`config.mk`:
```
export PLATFORM = asap7
export DESIGN_NAME = mc_ctrl_fsm
export DESIGN_NICKNAME = d
export VERILOG_FILES = /design/src/rtl/ctrl_pkg.sv /design/src/rtl/ctrl_decode.sv /design/src/rtl/mc_ctrl_fsm.sv
export SDC_FILE = /design/constraint.sdc
export NUM_CORES = 1
export LEC_CHECK = 0
export BUFFER_PORTS_ARGS = -buffer_cell BUFx3_ASAP7_75t_R
export CAP_MARGIN = 20
export CORE_UTILIZATION = 43
export CORNER = WC
export CTS_CLUSTER_DIAMETER = 10
export DETAILED_ROUTE_END_ITERATION = 12
export PLACE_DENSITY = 0.82
export SYNTH_ARGS = -nofsm -noshare
export SYNTH_HDL_FRONTEND = slang
export SYNTH_HIERARCHICAL = 1
export SYNTH_MINIMUM_KEEP_SIZE = 0
export SYNTH_SLANG_ARGS = --single-unit
```
`constraint.sdc`:
```
# times in ps, capacitances in fF
create_clock -name clk -period 570 [get_ports clk]
set_clock_uncertainty 15 [all_clocks]
set_input_delay 85.5 -clock clk [delete_from_list [all_inputs] [get_ports clk]]
set_output_delay 85.5 -clock clk [all_outputs]
set_load 2 [all_outputs]
```
`src/rtl/ctrl_pkg.sv`:
```
// Shared types and encodings for the multi-cycle RV32I control sequencer.
package ctrl_pkg;

   typedef enum logic [3:0] {
      S_FETCH  = 4'd0,
      S_DECODE = 4'd1,
      S_EXEC_I = 4'd2,
      S_EXEC_B = 4'd3,
      S_EXEC_M = 4'd4,
      S_MEM_RD = 4'd5,
      S_MEM_WR = 4'd6,
      S_WB     = 4'd7,
      S_TRAP   = 4'd8
   } state_e;

   localparam logic [4:0] OP_OPIMM  = 5'b00100;
   localparam logic [4:0] OP_BRANCH = 5'b11000;
   localparam logic [4:0] OP_LOAD   = 5'b00000;
   localparam logic [4:0] OP_STORE  = 5'b01000;

   localparam logic [2:0] F3_ADDI = 3'b000;
   localparam logic [2:0] F3_BNE  = 3'b001;
   localparam logic [2:0] F3_WORD = 3'b010;

   typedef enum logic [2:0] {ALU_ADD = 3'd0, ALU_SUB = 3'd1} alu_op_e;
   typedef enum logic [1:0] {IMM_I = 2'd0, IMM_S = 2'd1, IMM_B = 2'd2} imm_sel_e;
   typedef enum logic [1:0] {PC_INC = 2'd0, PC_BR = 2'd1} pc_src_e;
   typedef enum logic [2:0] {C_ADDI, C_BNE, C_LW, C_SW, C_ILLEGAL} instr_class_e;

endpackage

```
`src/rtl/ctrl_decode.sv`:
```
// Combinational instruction classifier: opcode/funct3 to class and immediate format.
module ctrl_decode
   import ctrl_pkg::*;
(
   input  logic [31:0]  instr,
   output instr_class_e iclass,
   output imm_sel_e     imm_sel
);

   logic [4:0] opcode;
   logic [2:0] funct3;
   logic       unused_instr_bits;

   assign opcode = instr[6:2];
   assign funct3 = instr[14:12];
   // Only opcode and funct3 select the class; register and immediate fields are datapath business.
   assign unused_instr_bits = ^{instr[31:15], instr[11:7], instr[1:0]};

   always_comb begin
      iclass  = C_ILLEGAL;
      imm_sel = IMM_I;
      if (opcode == OP_OPIMM && funct3 == F3_ADDI) begin
         iclass = C_ADDI;
      end else if (opcode == OP_BRANCH && funct3 == F3_BNE) begin
         iclass  = C_BNE;
         imm_sel = IMM_B;
      end else if (opcode == OP_LOAD && funct3 == F3_WORD) begin
         iclass = C_LW;
      end else if (opcode == OP_STORE && funct3 == F3_WORD) begin
         iclass  = C_SW;
         imm_sel = IMM_S;
      end
   end

endmodule

```
`src/rtl/mc_ctrl_fsm.sv`:
```
// Multi-cycle control sequencer: fetch/decode/execute/memory/writeback over a shared memory port.
module mc_ctrl_fsm
   import ctrl_pkg::*;
(
   input  logic        clk,
   input  logic        rst,
   input  logic [31:0] instr,
   input  logic        eq,
   input  logic        mem_ready,
   output logic        mem_req,
   output logic        mem_we,
   output logic        addr_src,
   output logic        ir_we,
   output logic        pc_we,
   output logic [1:0]  pc_src,
   output logic        reg_write,
   output logic [2:0]  alu_ctrl,
   output logic        alu_src,
   output logic [1:0]  imm_sel,
   output logic        result_src,
   output logic        retire,
   output logic        illegal,
   output logic [3:0]  state_o
);

   state_e       state_q, state_d;
   instr_class_e iclass;
   imm_sel_e     dec_imm_sel;

   ctrl_decode u_decode (
      .instr   (instr),
      .iclass  (iclass),
      .imm_sel (dec_imm_sel)
   );

   always_ff @(posedge clk) begin
      if (rst) state_q <= S_FETCH;
      else     state_q <= state_d;
   end

   // Every output is forced low while rst is high, whatever state the register still holds.
   always_comb begin
      state_d    = state_q;
      mem_req    = 1'b0;
      mem_we     = 1'b0;
      addr_src   = 1'b0;
      ir_we      = 1'b0;
      pc_we      = 1'b0;
      pc_src     = PC_INC;
      reg_write  = 1'b0;
      alu_ctrl   = ALU_ADD;
      alu_src    = 1'b0;
      imm_sel    = IMM_I;
      result_src = 1'b0;
      retire     = 1'b0;
      illegal    = 1'b0;
      state_o    = 4'd0;
      if (!rst) begin
         state_o = state_q;
         case (state_q)
            S_FETCH: begin
               mem_req = 1'b1;
               if (mem_ready) begin
                  ir_we   = 1'b1;
                  pc_we   = 1'b1;
                  pc_src  = PC_INC;
                  state_d = S_DECODE;
               end
            end
            S_DECODE: begin
               case (iclass)
                  C_ADDI:     state_d = S_EXEC_I;
                  C_BNE:      state_d = S_EXEC_B;
                  C_LW, C_SW: state_d = S_EXEC_M;
                  default:    state_d = S_TRAP;
               endcase
            end
            S_EXEC_I: begin
               alu_src = 1'b1;
               imm_sel = IMM_I;
               state_d = S_WB;
            end
            S_EXEC_B: begin
               alu_ctrl = ALU_SUB;
               imm_sel  = IMM_B;
               if (!eq) begin
                  pc_we  = 1'b1;
                  pc_src = PC_BR;
               end
               retire  = 1'b1;
               state_d = S_FETCH;
            end
            S_EXEC_M: begin
               alu_src = 1'b1;
               imm_sel = dec_imm_sel;
               state_d = (iclass == C_SW) ? S_MEM_WR : S_MEM_RD;
            end
            S_MEM_RD: begin
               mem_req  = 1'b1;
               addr_src = 1'b1;
               if (mem_ready) state_d = S_WB;
            end
            S_MEM_WR: begin
               mem_req  = 1'b1;
               mem_we   = 1'b1;
               addr_src = 1'b1;
               if (mem_ready) begin
                  retire  = 1'b1;
                  state_d = S_FETCH;
               end
            end
            S_WB: begin
               reg_write  = 1'b1;
               result_src = (iclass == C_LW);
               retire     = 1'b1;
               state_d    = S_FETCH;
            end
            S_TRAP: illegal = 1'b1;
            default: state_d = S_FETCH;
         endcase
      end
   end

endmodule

```
; Word level (Yosys, flattened, before mapping)
; Cells that the tools add are included.
[totals]
romBits = 0
latchBits = 0
ram_bits = 0
memories = 0
output_inout_bits = 21
word_cells = 79
ff_bits = 4
in_bits = 36
[op_classes]
div_mod_pow = 0
n_bitwise = 1
n_mul = 0
n_reduce_logical = 14
mux = 44
addsub = 0
shift = 0
eq_ne = 19
magnitude_cmp = 0
[ops]
columns = operator, count
row1 = one-hot mux 4 bit (7 select lines), 1
row2 = two-way mux 1 bit, 26
row3 = equality test 4 x 3 -> 1 bit (second input constant), 4
row4 = two-way mux 4 bit, 4
row5 = two-way mux 3 bit, 4
row6 = one-hot mux 4 bit (3 select lines), 1
row7 = two-way mux 2 bit, 5
row8 = equality test 3 x 2 -> 1 bit (second input constant), 3
row9 = equality test 4 x 2 -> 1 bit (second input constant), 2
row10 = OR reduction 2 bit, 4
row11 = equality test 3 x 1 -> 1 bit (second input constant), 2
row12 = logical NOT 3 bit, 2
row13 = inequality test 2 bit (second input constant), 3
row14 = equality test 5 x 3 -> 1 bit (second input constant), 1
row15 = equality test 5 x 4 -> 1 bit (second input constant), 1
row16 = equality test 5 bit (second input constant), 1
row17 = logical NOT 5 bit, 1
row18 = equality test 4 x 1 -> 1 bit (second input constant), 1
row19 = equality test 4 bit (second input constant), 1
row20 = logical AND 1 bit, 4
row21 = logical NOT 4 bit, 1
row22 = one-hot mux 1 bit (2 select lines), 2
row23 = one-hot mux 2 bit (2 select lines), 1
row24 = AND reduction 4 bit, 1
row25 = other kinds (2), 2

; Longest topological paths before layout
; Gate-level depths: netlist of the first run.
[depth]
word_depth = 10
mapped_depth = 8
mapped_depth_nobuf = 7

; Modules after synthesis
; Netlist of the first run, hierarchy kept.
[by_module_without_submodules]
columns = mod, cells_each, area_per_inst_um2, seq_area_each_um2, instances
row1 = mc_ctrl_fsm, 79, 8.471, 1.166, 1
row2 = ctrl_decode, 22, 1.779, 0.000, 1

; Worst setup path before layout of the first run
; Ideal clock, no wire load.
[synth_timing]
kind = in2out
start = input instr[6]
end = output result_src
cell_stages = 6
required_ps = 469.5
t_arrival_ps = 345.5
setup_slack_ps = 124.0
n_path_buf = 1
path_cell_list = OR3x1 OR3x1 OA211x2 BUFx6f INVx1 AND4x2
[synth_via]
elab_chain_cells = 9
elab_cells_between_ends = 15
classes_between = 4 x eq/ne / 6 x mux / 5 x reduce/logical
[synth_lines]
columns = element, line
row1 = from (decl), mc_ctrl_fsm.sv:7  ; input logic [31:0] instr,
row2 = equality test 5 x 4 -> 1 bit, ctrl_decode.sv:29  ; end else if (opcode == OP_STORE && funct3 == F3_WORD) begin
row3 = logical AND 1 bit, ctrl_decode.sv:29
row4 = two-way mux 3 bit, ctrl_decode.sv:29
row5 = two-way mux 3 bit, ctrl_decode.sv:27  ; end else if (opcode == OP_LOAD && funct3 == F3_WORD) begin
row6 = two-way mux 3 bit, ctrl_decode.sv:24  ; end else if (opcode == OP_BRANCH && funct3 == F3_BNE) begin
row7 = two-way mux 3 bit (*), ctrl_decode.sv:22  ; if (opcode == OP_OPIMM && funct3 == F3_ADDI) begin
row8 = net iclass[2], mc_ctrl_fsm.sv:27  ; instr_class_e iclass;
row9 = equality test 3 x 2 -> 1 bit (*), mc_ctrl_fsm.sv:114  ; result_src = (iclass == C_LW);
row10 = two-way mux 1 bit (*), mc_ctrl_fsm.sv:60  ; case (state_q)
row11 = two-way mux 1 bit (*), mc_ctrl_fsm.sv:58  ; if (!rst) begin
row12 = to (decl), mc_ctrl_fsm.sv:20  ; output logic result_src,
; Mark *: on every way through the listed nets, which the timed path passes. The rest lies on a longest branch.

; Final worst setup path of the first run
[layout_timing]
start = register state_q[1]
end = output result_src
[layout_via]
elab_chain_cells = 3
[layout_lines]
columns = element, line
row1 = from (decl), mc_ctrl_fsm.sv:26  ; state_e state_q, state_d;
row2 = from (signal assigned), mc_ctrl_fsm.sv:38  ; else state_q <= state_d;
row3 = equality test 4 x 3 -> 1 bit, mc_ctrl_fsm.sv:60
row4 = two-way mux 1 bit, mc_ctrl_fsm.sv:60
row5 = two-way mux 1 bit, mc_ctrl_fsm.sv:58
; Every way passes these cells.

==> results_dict.tcl, run 1 <==
set metrics [dict create \
    cts_setup_buffers 0 \
    clockBufferDepth 2 \
    syn_inst 101 \
    ys_seq_area_share_pct 11.4 \
    cts_resized 0 \
    maxCapViolCount 0 \
    max_flop_register "state_q" \
    wl_per_cell_um 1.32 \
    grt_usage_pct 5.51 \
    start_util_pct 46.5 \
    worst_setup_path_start_kind "flip-flop" \
    drtPass1Iterations 2 \
    drtIter0Drc 25 \
    period_share_pct 88.1 \
    netlist_area_um2 10.3 \
    drive_gt1_share_pct 47.2 \
    synth_area_per_cell_um2 0.101 \
    hold_viol 0 \
    die_area_um2 47.4 \
    place_hpwl_um 171 \
    place_ws_ps 81.6 \
    critPathRequiredTime_ps 470 \
    nets 163 \
    rsz0062_at_grt "false" \
    setup_tns_ps 0 \
    htreeDepth 1 \
    grt_overflow_total 0 \
    top_regs "state_q (4)" \
    coreArea_um2 22.1 \
    vias 965 \
    cts.hold.buffers_added 0 \
    fmax_mhz 1990 \
    cts_tree "done" \
    hold_class "input port to flip-flop" \
    ir_drop_mv 2.78 \
    endpoint_kind "output pin" \
    crit_arrival_ps 402 \
    wirelength_um 210 \
    critPathKind "flip-flop to output pin" \
    diodes 0 \
    clkTransAtPathRegs_ps 14 \
    via_per_inst 6.07 \
    die_h_um 6.88 \
    core.rowCount 17 \
    yosys.cell_types.count 30 \
    timing.final.ws_setup_ps 67.8 \
    cts-root-buf "BUFx2" \
    final_cell_count_no_fill 159 \
    grt_max_degree 16 \
    status "finished clean" \
    cts_num_sinks 4 \
    layout_common_cells "29 x BUFx3, 16 x INVx1, 7 x OR3x1, 7 x AND4x2" \
    ys_seq_elements 4 \
    io_buffer_count 29 \
    dpl.cell_count 156 \
    ios 57 \
    p_leak_nw 185 \
    crit_fanout 10 \
    maxSlewViolCount 0 \
    synth_warnings 33 \
    areaGrowthSynthToFinish_pct 25.3 \
    final_common_cell "BUFx3" \
    power_density_nw_per_um2 6440 \
    drc 0 \
    utilization_pct 58.2 \
    cts_buffers 3 \
    die_width_um 6.88 \
    insertion_delay_ps 50 \
    largest_reg_flops 4 \
    gp_congestion 0.474 \
    grt_pass1_wl_um 357 \
    setup_viol 0 \
    worst_slew_pin_slew_ps 182 \
    slew_headroom_pct 43.0 \
    postRouteAntennaNets 0 \
    grt_pass1_vias 929 \
    fin_crit_ps 502 \
]
## per-layer routing
metal  up-vias  GRT usage, %  wire length (um)
M4          18          1.97                22
M7           -             0                 0
M1         393             -                 -
M5           0          1.84                 8
M6           0             0                 0
M2         481          10.2                71
M3          73          12.5               108
## kinds of logic (layout without fill, tap and decap cells)
| group | after synthesis | in the layout | share of synthesized area (%) |
|---|---|---|---|
| buffers and inverters | 29 | 51 | 20.8 |
| other | 1 | 3 | 0.427 |
| AO/OA/AOI/OAI | 17 | 17 | 18.6 |
| XOR/XNOR | 2 | 2 | 3.13 |
| AND/OR/NAND/NOR | 48 | 48 | 45.7 |
| flip-flops | 4 | 4 | 11.4 |
## synth_stat cells
cell type | number | area (um^2)
OR2x2 | 1 | 0.0875
AND4x1 | 1 | 0.102
INVx2 | 2 | 0.117
AO221x1 | 1 | 0.146
AND4x2 | 7 | 0.816
NOR2x2 | 1 | 0.146
AO32x1 | 1 | 0.117
AO21x2 | 1 | 0.102
BUFx6f | 4 | 0.583
AND5x1 | 1 | 0.117
BUFx2 | 4 | 0.292
OR3x1 | 7 | 0.612
OR5x1 | 2 | 0.233
AND3x1 | 4 | 0.350
OA21x2 | 2 | 0.204
AO21x1 | 6 | 0.525
BUFx12f | 1 | 0.262
AND2x2 | 6 | 0.525
AND3x2 | 2 | 0.204
AOI21x1 | 2 | 0.233
DFFHQNx1 | 4 | 1.17
INVx1 | 16 | 0.700
NAND2x1 | 4 | 0.350
TIELOx1 | 1 | 0.0437
AOI211x1 | 2 | 0.350
OA211x2 | 2 | 0.233
XOR2x2 | 2 | 0.321
NOR2x1 | 6 | 0.525
OR4x1 | 6 | 0.612
BUFx3 | 2 | 0.175
## worst max-delay path, cell delays in order (launching register included)
cell      delay (ps)
DFFHQNx1         123
BUFx2             61
NOR2x2            25
AND4x2            58
AND4x2            54
BUFx3             29
## power breakdown
group / switching (W) / internal, W / leakage, nW / total, W
Combinational: 0.0000243 / 0.0000294 / 171 / 0.0000539
Sequential: 0.0000105 / 0.0000118 / 11.1 / 0.0000223
Clock: 0.00000245 / 0.00000411 / 2.83 / 0.00000656
## cell type report
type	instances	area [um^2]
Timing Repair Buffer	30	2.61
Clock buffer	3	0.219
Inverter	18	0.816
Tap cell	34	0.991
Sequential cell	4	1.17
Tie cell	3	0.131
Fill cell	143	9.21
Multi-Input combinational cell	67	6.91
## path summary, 6_finish.rpt
path	from	to	slack, ps	cells past startpoint
worst max register to register	state_q[3]$_SDFFE_PP0P_	state_q[2]$_SDFFE_PP0P_	168	4
worst max-delay path	state_q[1]$_SDFFE_PP0P_	result_src	68	5
worst min-delay path	rst	state_q[2]$_SDFFE_PP0P_	55	2
worst min register to register	state_q[1]$_SDFFE_PP0P_	state_q[3]$_SDFFE_PP0P_	154	2
## metrics by stage
step	area (um^2)	total power, W	hold slack, ps
floorplan	10.3	0.0000706	92.3
global placement	12.6	0.0000754	109
detailed placement	12.6	0.0000761	109
CTS	12.8	0.0000826	54.3
global route	12.8	0.0000859	54.3
finish	12.8	0.0000828	55.0
Note: power is estimated with default switching activity, not from simulation.
==> run 2: changes to the inputs <==
- PLACE_DENSITY: 0.82 -> 0.84
- clock period: 570 -> 480 ps (I/O delays scaled with it)
==> results_dict.tcl, run 2 (synthesis gave the netlist of run 1 again) <==
set metrics [dict create \
    status "finished clean" \
    ios 57 \
    largest_reg_flops 4 \
    wirelength_um 226 \
    areaGrowthSynthToFinish_pct 27.6 \
    grt_pass1_wl_um 377 \
    vias 974 \
    drtPass1Iterations 2 \
    endpoint_kind "output pin" \
    crit_arrival_ps 375 \
    core.rowCount 17 \
    hold_depth 2 \
    setup_viol 0 \
    power_density_nw_per_um2 7750 \
    io_buffer_count 29 \
    die_area_um2 47.4 \
    place_ws_ps 18.1 \
    crit_fanout 5 \
    period_share_pct 96.2 \
    final_common_cell "BUFx3" \
    ir_drop_mv 2.79 \
    drtIter0Drc 34 \
    die_width_um 6.88 \
    cts_tree "done" \
    place_hpwl_um 186 \
    nets 166 \
    wl_m4_um 21 \
    rsz0062_at_grt "false" \
    max_flop_register "state_q" \
    grt_pass1_vias 907 \
    layout_common_cells "29 x BUFx3, 16 x INVx1, 7 x OR3x1, 7 x AND4x2, 7 x BUFx2" \
    hold_class "input port to flip-flop" \
    grt_usage_pct 5.92 \
    n_fill_cell 139 \
    die_h_um 6.88 \
    via_per_inst 6.01 \
    critPathKind "input port to output pin" \
    fmax_mhz 2170 \
    worst_slew_pin_slew_ps 167 \
    rr_worst_depth 4 \
    slew_headroom_pct 47.7 \
    diodes 0 \
    insertion_delay_ps 50 \
    timing.final.ws_setup_ps 18.4 \
    gp_congestion 0.470 \
    cts_buffers 3 \
    cts_num_sinks 4 \
    grt_max_degree 14 \
    coreArea_um2 22.1 \
    grt_overflow_total 0 \
    wl_m3_um 115 \
    utilization_pct 59.3 \
    clockBufferDepth 2 \
    wl_per_cell_um 1.40 \
    clkTransAtPathRegs_ps 15 \
    drc 0 \
    drive_gt1_share_pct 49.2 \
    hold_viol 0 \
    setup_tns_ps 0 \
    wl_m2_um 79 \
    highest_layer "M5" \
    cts-root-buf "BUFx2" \
    maxSlewViolCount 0 \
    htreeDepth 1 \
    maxCapViolCount 0 \
    critPathRequiredTime_ps 393 \
    cts.hold.buffers_added 0 \
    p_leak_nw 190 \
    top_regs "state_q (4)" \
    worst_setup_path_start_kind "input port" \
    postRouteAntennaNets 0 \
    start_util_pct 46.5 \
    fin_crit_ps 462 \
]
run 2: cell count changes in the layout (fill, tap and decap cells not counted), sizes merged:
| cell | before | now |
|---|---|---|
| BUF | 33 | 36 |
run 2: per-layer routing:
metal	track usage, %	vias up
M1	-	399
M2	11.6	490
M3	12.6	69
M4	1.97	16
M5	2.63	0
M6	0	0
M7	0	-
run 2: cell type report:
| cell class | instances | area, um^2 | share of cell area (%) |
|---|---|---|---|
| Tap cell | 34 | 0.991 | 7.58 |
| Tie cell | 3 | 0.131 | 1.00 |
| Inverter | 18 | 0.816 | 6.24 |
| Timing Repair Buffer | 33 | 2.83 | 21.6 |
| Sequential cell | 4 | 1.18 | 9.03 |
| Multi-Input combinational cell | 67 | 6.91 | 52.8 |
| Clock buffer | 3 | 0.219 | 1.67 |
run 2: worst paths after layout:
path	start	slack [ps]	end
setup / recovery	instr[6]	18	result_src
hold / removal	rst	41	state_q[2]$_SDFFE_PP0P_
setup reg to reg	state_q[3]$_SDFFE_PP0P_	91	state_q[2]$_SDFFE_PP0P_
hold reg to reg	state_q[2]$_SDFFE_PP0P_	159	state_q[0]$_SDFFE_PP0P_
run 2: stage by stage:
step           power [W]  cell area (um^2)  hold slack, ps  instances
2_1_floorplan  0.0000838              10.3            78.8        103
3_3_place_gp   0.0000916              12.8            94.3        159
3_5_place_dp   0.0000930              12.8            95.4        159
4_1_cts         0.000101              13.1            40.3        162
5_1_grt         0.000105              13.1            40.3        162
6_report        0.000101              13.1            40.6        162
run 2: timing repair:
item	in CTS	in global routing
setup endpoints to repair	0	1
gates resized for setup	0	1
setup buffers	0	0
run 2: power breakdown:
group           total (W)  switching (W)  internal (W)
logic           0.0000687      0.0000323     0.0000362
registers       0.0000246      0.0000103     0.0000143
clock network  0.00000798     0.00000308    0.00000489
total            0.000101      0.0000457     0.0000554
run 2: critical path: stages:
cell	delay, ps
BUFx3	24
OR3x1	56
OR3x1	52
OA211x2	68
INVx1	22
AND4x2	51
BUFx3	29
==> run 3: changes to the inputs <==
- CORE_ASPECT_RATIO: default -> 0.75
- CTS_CLUSTER_SIZE: default -> 8
==> results_dict.tcl, run 3 (synthesis gave the netlist of run 1 again) <==
set metrics [dict create \
    internal-power_w 0.0000558 \
    endpoint_kind "output pin" \
    drtIter0Drc 7 \
    coreArea_um2 22.5 \
    reg2reg_slack_ps 85 \
    setup_viol 0 \
    period_share_pct 96.8 \
    combPwrFrac_pct 69.0 \
    stdcell_area_um2 13.0 \
    cp-startpoint "instr[6]" \
    final_common_cell "BUFx3" \
    vias 954 \
    status "finished clean" \
    insertion_delay_ps 50 \
    ir_drop_mv 3.82 \
    drc 0 \
    cts_buffers 3 \
    slew_headroom_pct 53.2 \
    rsz0062_at_grt "false" \
    n_fill_cell 160 \
    drtPass1Iterations 3 \
    core.rowCount 15 \
    cts_tree "done" \
    maxSlewViolCount 0 \
    io_buffer_count 29 \
    cts_setup_buffers 0 \
    hold_end "state_q[2]$_SDFFE_PP0P_" \
    clkTransAtPathRegs_ps 14 \
    setup_tns_ps 0 \
    diodes 0 \
    layout_common_cells "29 x BUFx3, 16 x INVx1, 8 x BUFx2" \
    total_power_w 0.000101 \
    cts.hold.buffers_added 0 \
    top_regs "state_q (4)" \
    crit_fanout 5 \
    worst_setup_path_start_kind "input port" \
    reg2reg_to "state_q[2]$_SDFFE_PP0P_" \
    p_leak_nw 190 \
    grt_pass1_vias 953 \
    grt_pass1_wl_um 385 \
    grt_usage_pct 6.22 \
    maxCapViolCount 0 \
    areaGrowthSynthToFinish_pct 27.0 \
    start_util_pct 45.5 \
    die_h_um 6.23 \
    place_hpwl_um 193 \
    critPathKind "input port to output pin" \
    reg2reg_from "state_q[1]$_SDFFE_PP0P_" \
    netSwitchingPower_w 0.0000450 \
    via_per_inst 6.00 \
    grt_max_degree 13 \
    wirelength_um 224 \
    p_clk_share_pct 7.8 \
    clockBufferDepth 2 \
    cts-root-buf "BUFx2" \
    wl_per_cell_um 1.41 \
    postRouteAntennaNets 0 \
    power_density_nw_per_um2 7760 \
    hold_depth 2 \
    die_area_um2 47.6 \
    critPathRequiredTime_ps 393 \
    max_flop_register "state_q" \
    placed_area_um2 12.8 \
    crit_arrival_ps 377 \
    cts_num_sinks 4 \
    largest_reg_flops 4 \
    rr_worst_depth 5 \
    grt_overflow_total 0 \
    fin_crit_ps 464 \
    ios 57 \
    worstHoldStart "rst" \
    htreeDepth 1 \
    seqPwrFrac_pct 23.1 \
    nets 167 \
    gp_congestion 0.469 \
    die_width_um 7.64 \
    fmax_mhz 2150 \
    cts_resized 0 \
    hold_class "input port to flip-flop" \
    worst_slew_pin_slew_ps 150 \
    drive_gt1_share_pct 48.8 \
    hold_viol 0 \
    p_sw_share_pct 44.6 \
]
## run 3: how the worst max path moves through the flow
stage / endpoint / slack, ps / depth (start not counted)
final: result_src / 16 / 7
after CTS: result_src / 16 / 7
after floorplan: state_q[2]$_SDFFE_PP0P_ / 54 / 7
after global routing: result_src / 9 / 7
after detailed placement: result_src / 17 / 7
after global placement: result_src / 20 / 7
## run 3: layout make-up
class | instances | area, um^2 | share of cell area, %
Sequential cell | 4 | 1.17 | 8.96
Tie cell | 3 | 0.131 | 1.01
Multi-Input combinational cell | 67 | 6.91 | 53.1
Clock buffer | 3 | 0.219 | 1.68
Inverter | 18 | 0.816 | 6.27
Tap cell | 30 | 0.875 | 6.72
Timing Repair Buffer | 34 | 2.90 | 22.3
## run 3: worst max-delay path, cell delays in order
cell	delay [ps]
BUFx3	24
OR3x1	55
OR3x1	51
OA211x2	69
INVx1	23
AND4x2	52
BUFx3	29
## run 3: metrics by stage
| step | util [%] | instances | setup WS (ps) | hold slack [ps] |
|---|---|---|---|---|
| floorplan | - | 103 | 54.4 | 78.8 |
| global placement | 56.8 | 156 | 19.7 | 95.2 |
| detailed placement | 56.8 | 156 | 16.8 | 97.1 |
| CTS | 57.8 | 159 | 16.4 | 41.9 |
| global route | 57.8 | 159 | 9.28 | 43.2 |
| finish | 57.8 | 159 | 15.5 | 42.3 |
## run 3: power by group through the flow
stage | sequential, W | clock [W] | combinational, W
floorplan | 0.0000187 | 0 | 0.0000651
detailed placement | 0.0000236 | 0 | 0.0000699
global route | 0.0000238 | 0.00000837 | 0.0000734
CTS | 0.0000234 | 0.00000795 | 0.0000700
global placement | 0.0000233 | 0 | 0.0000688
finish | 0.0000234 | 0.00000792 | 0.0000697
## run 3: metal layers
metal | up-vias | part of all wire [%] | global-route usage [%] | wire, um
M7 | - | 0 | 0 | 0
M6 | 0 | 0 | 0 | 0
M1 | 401 | - | - | -
M4 | 13 | 9.4 | 2.51 | 21
M3 | 53 | 46 | 12.7 | 104
M2 | 487 | 38 | 13.1 | 86
M5 | 0 | 5.4 | 2.02 | 12
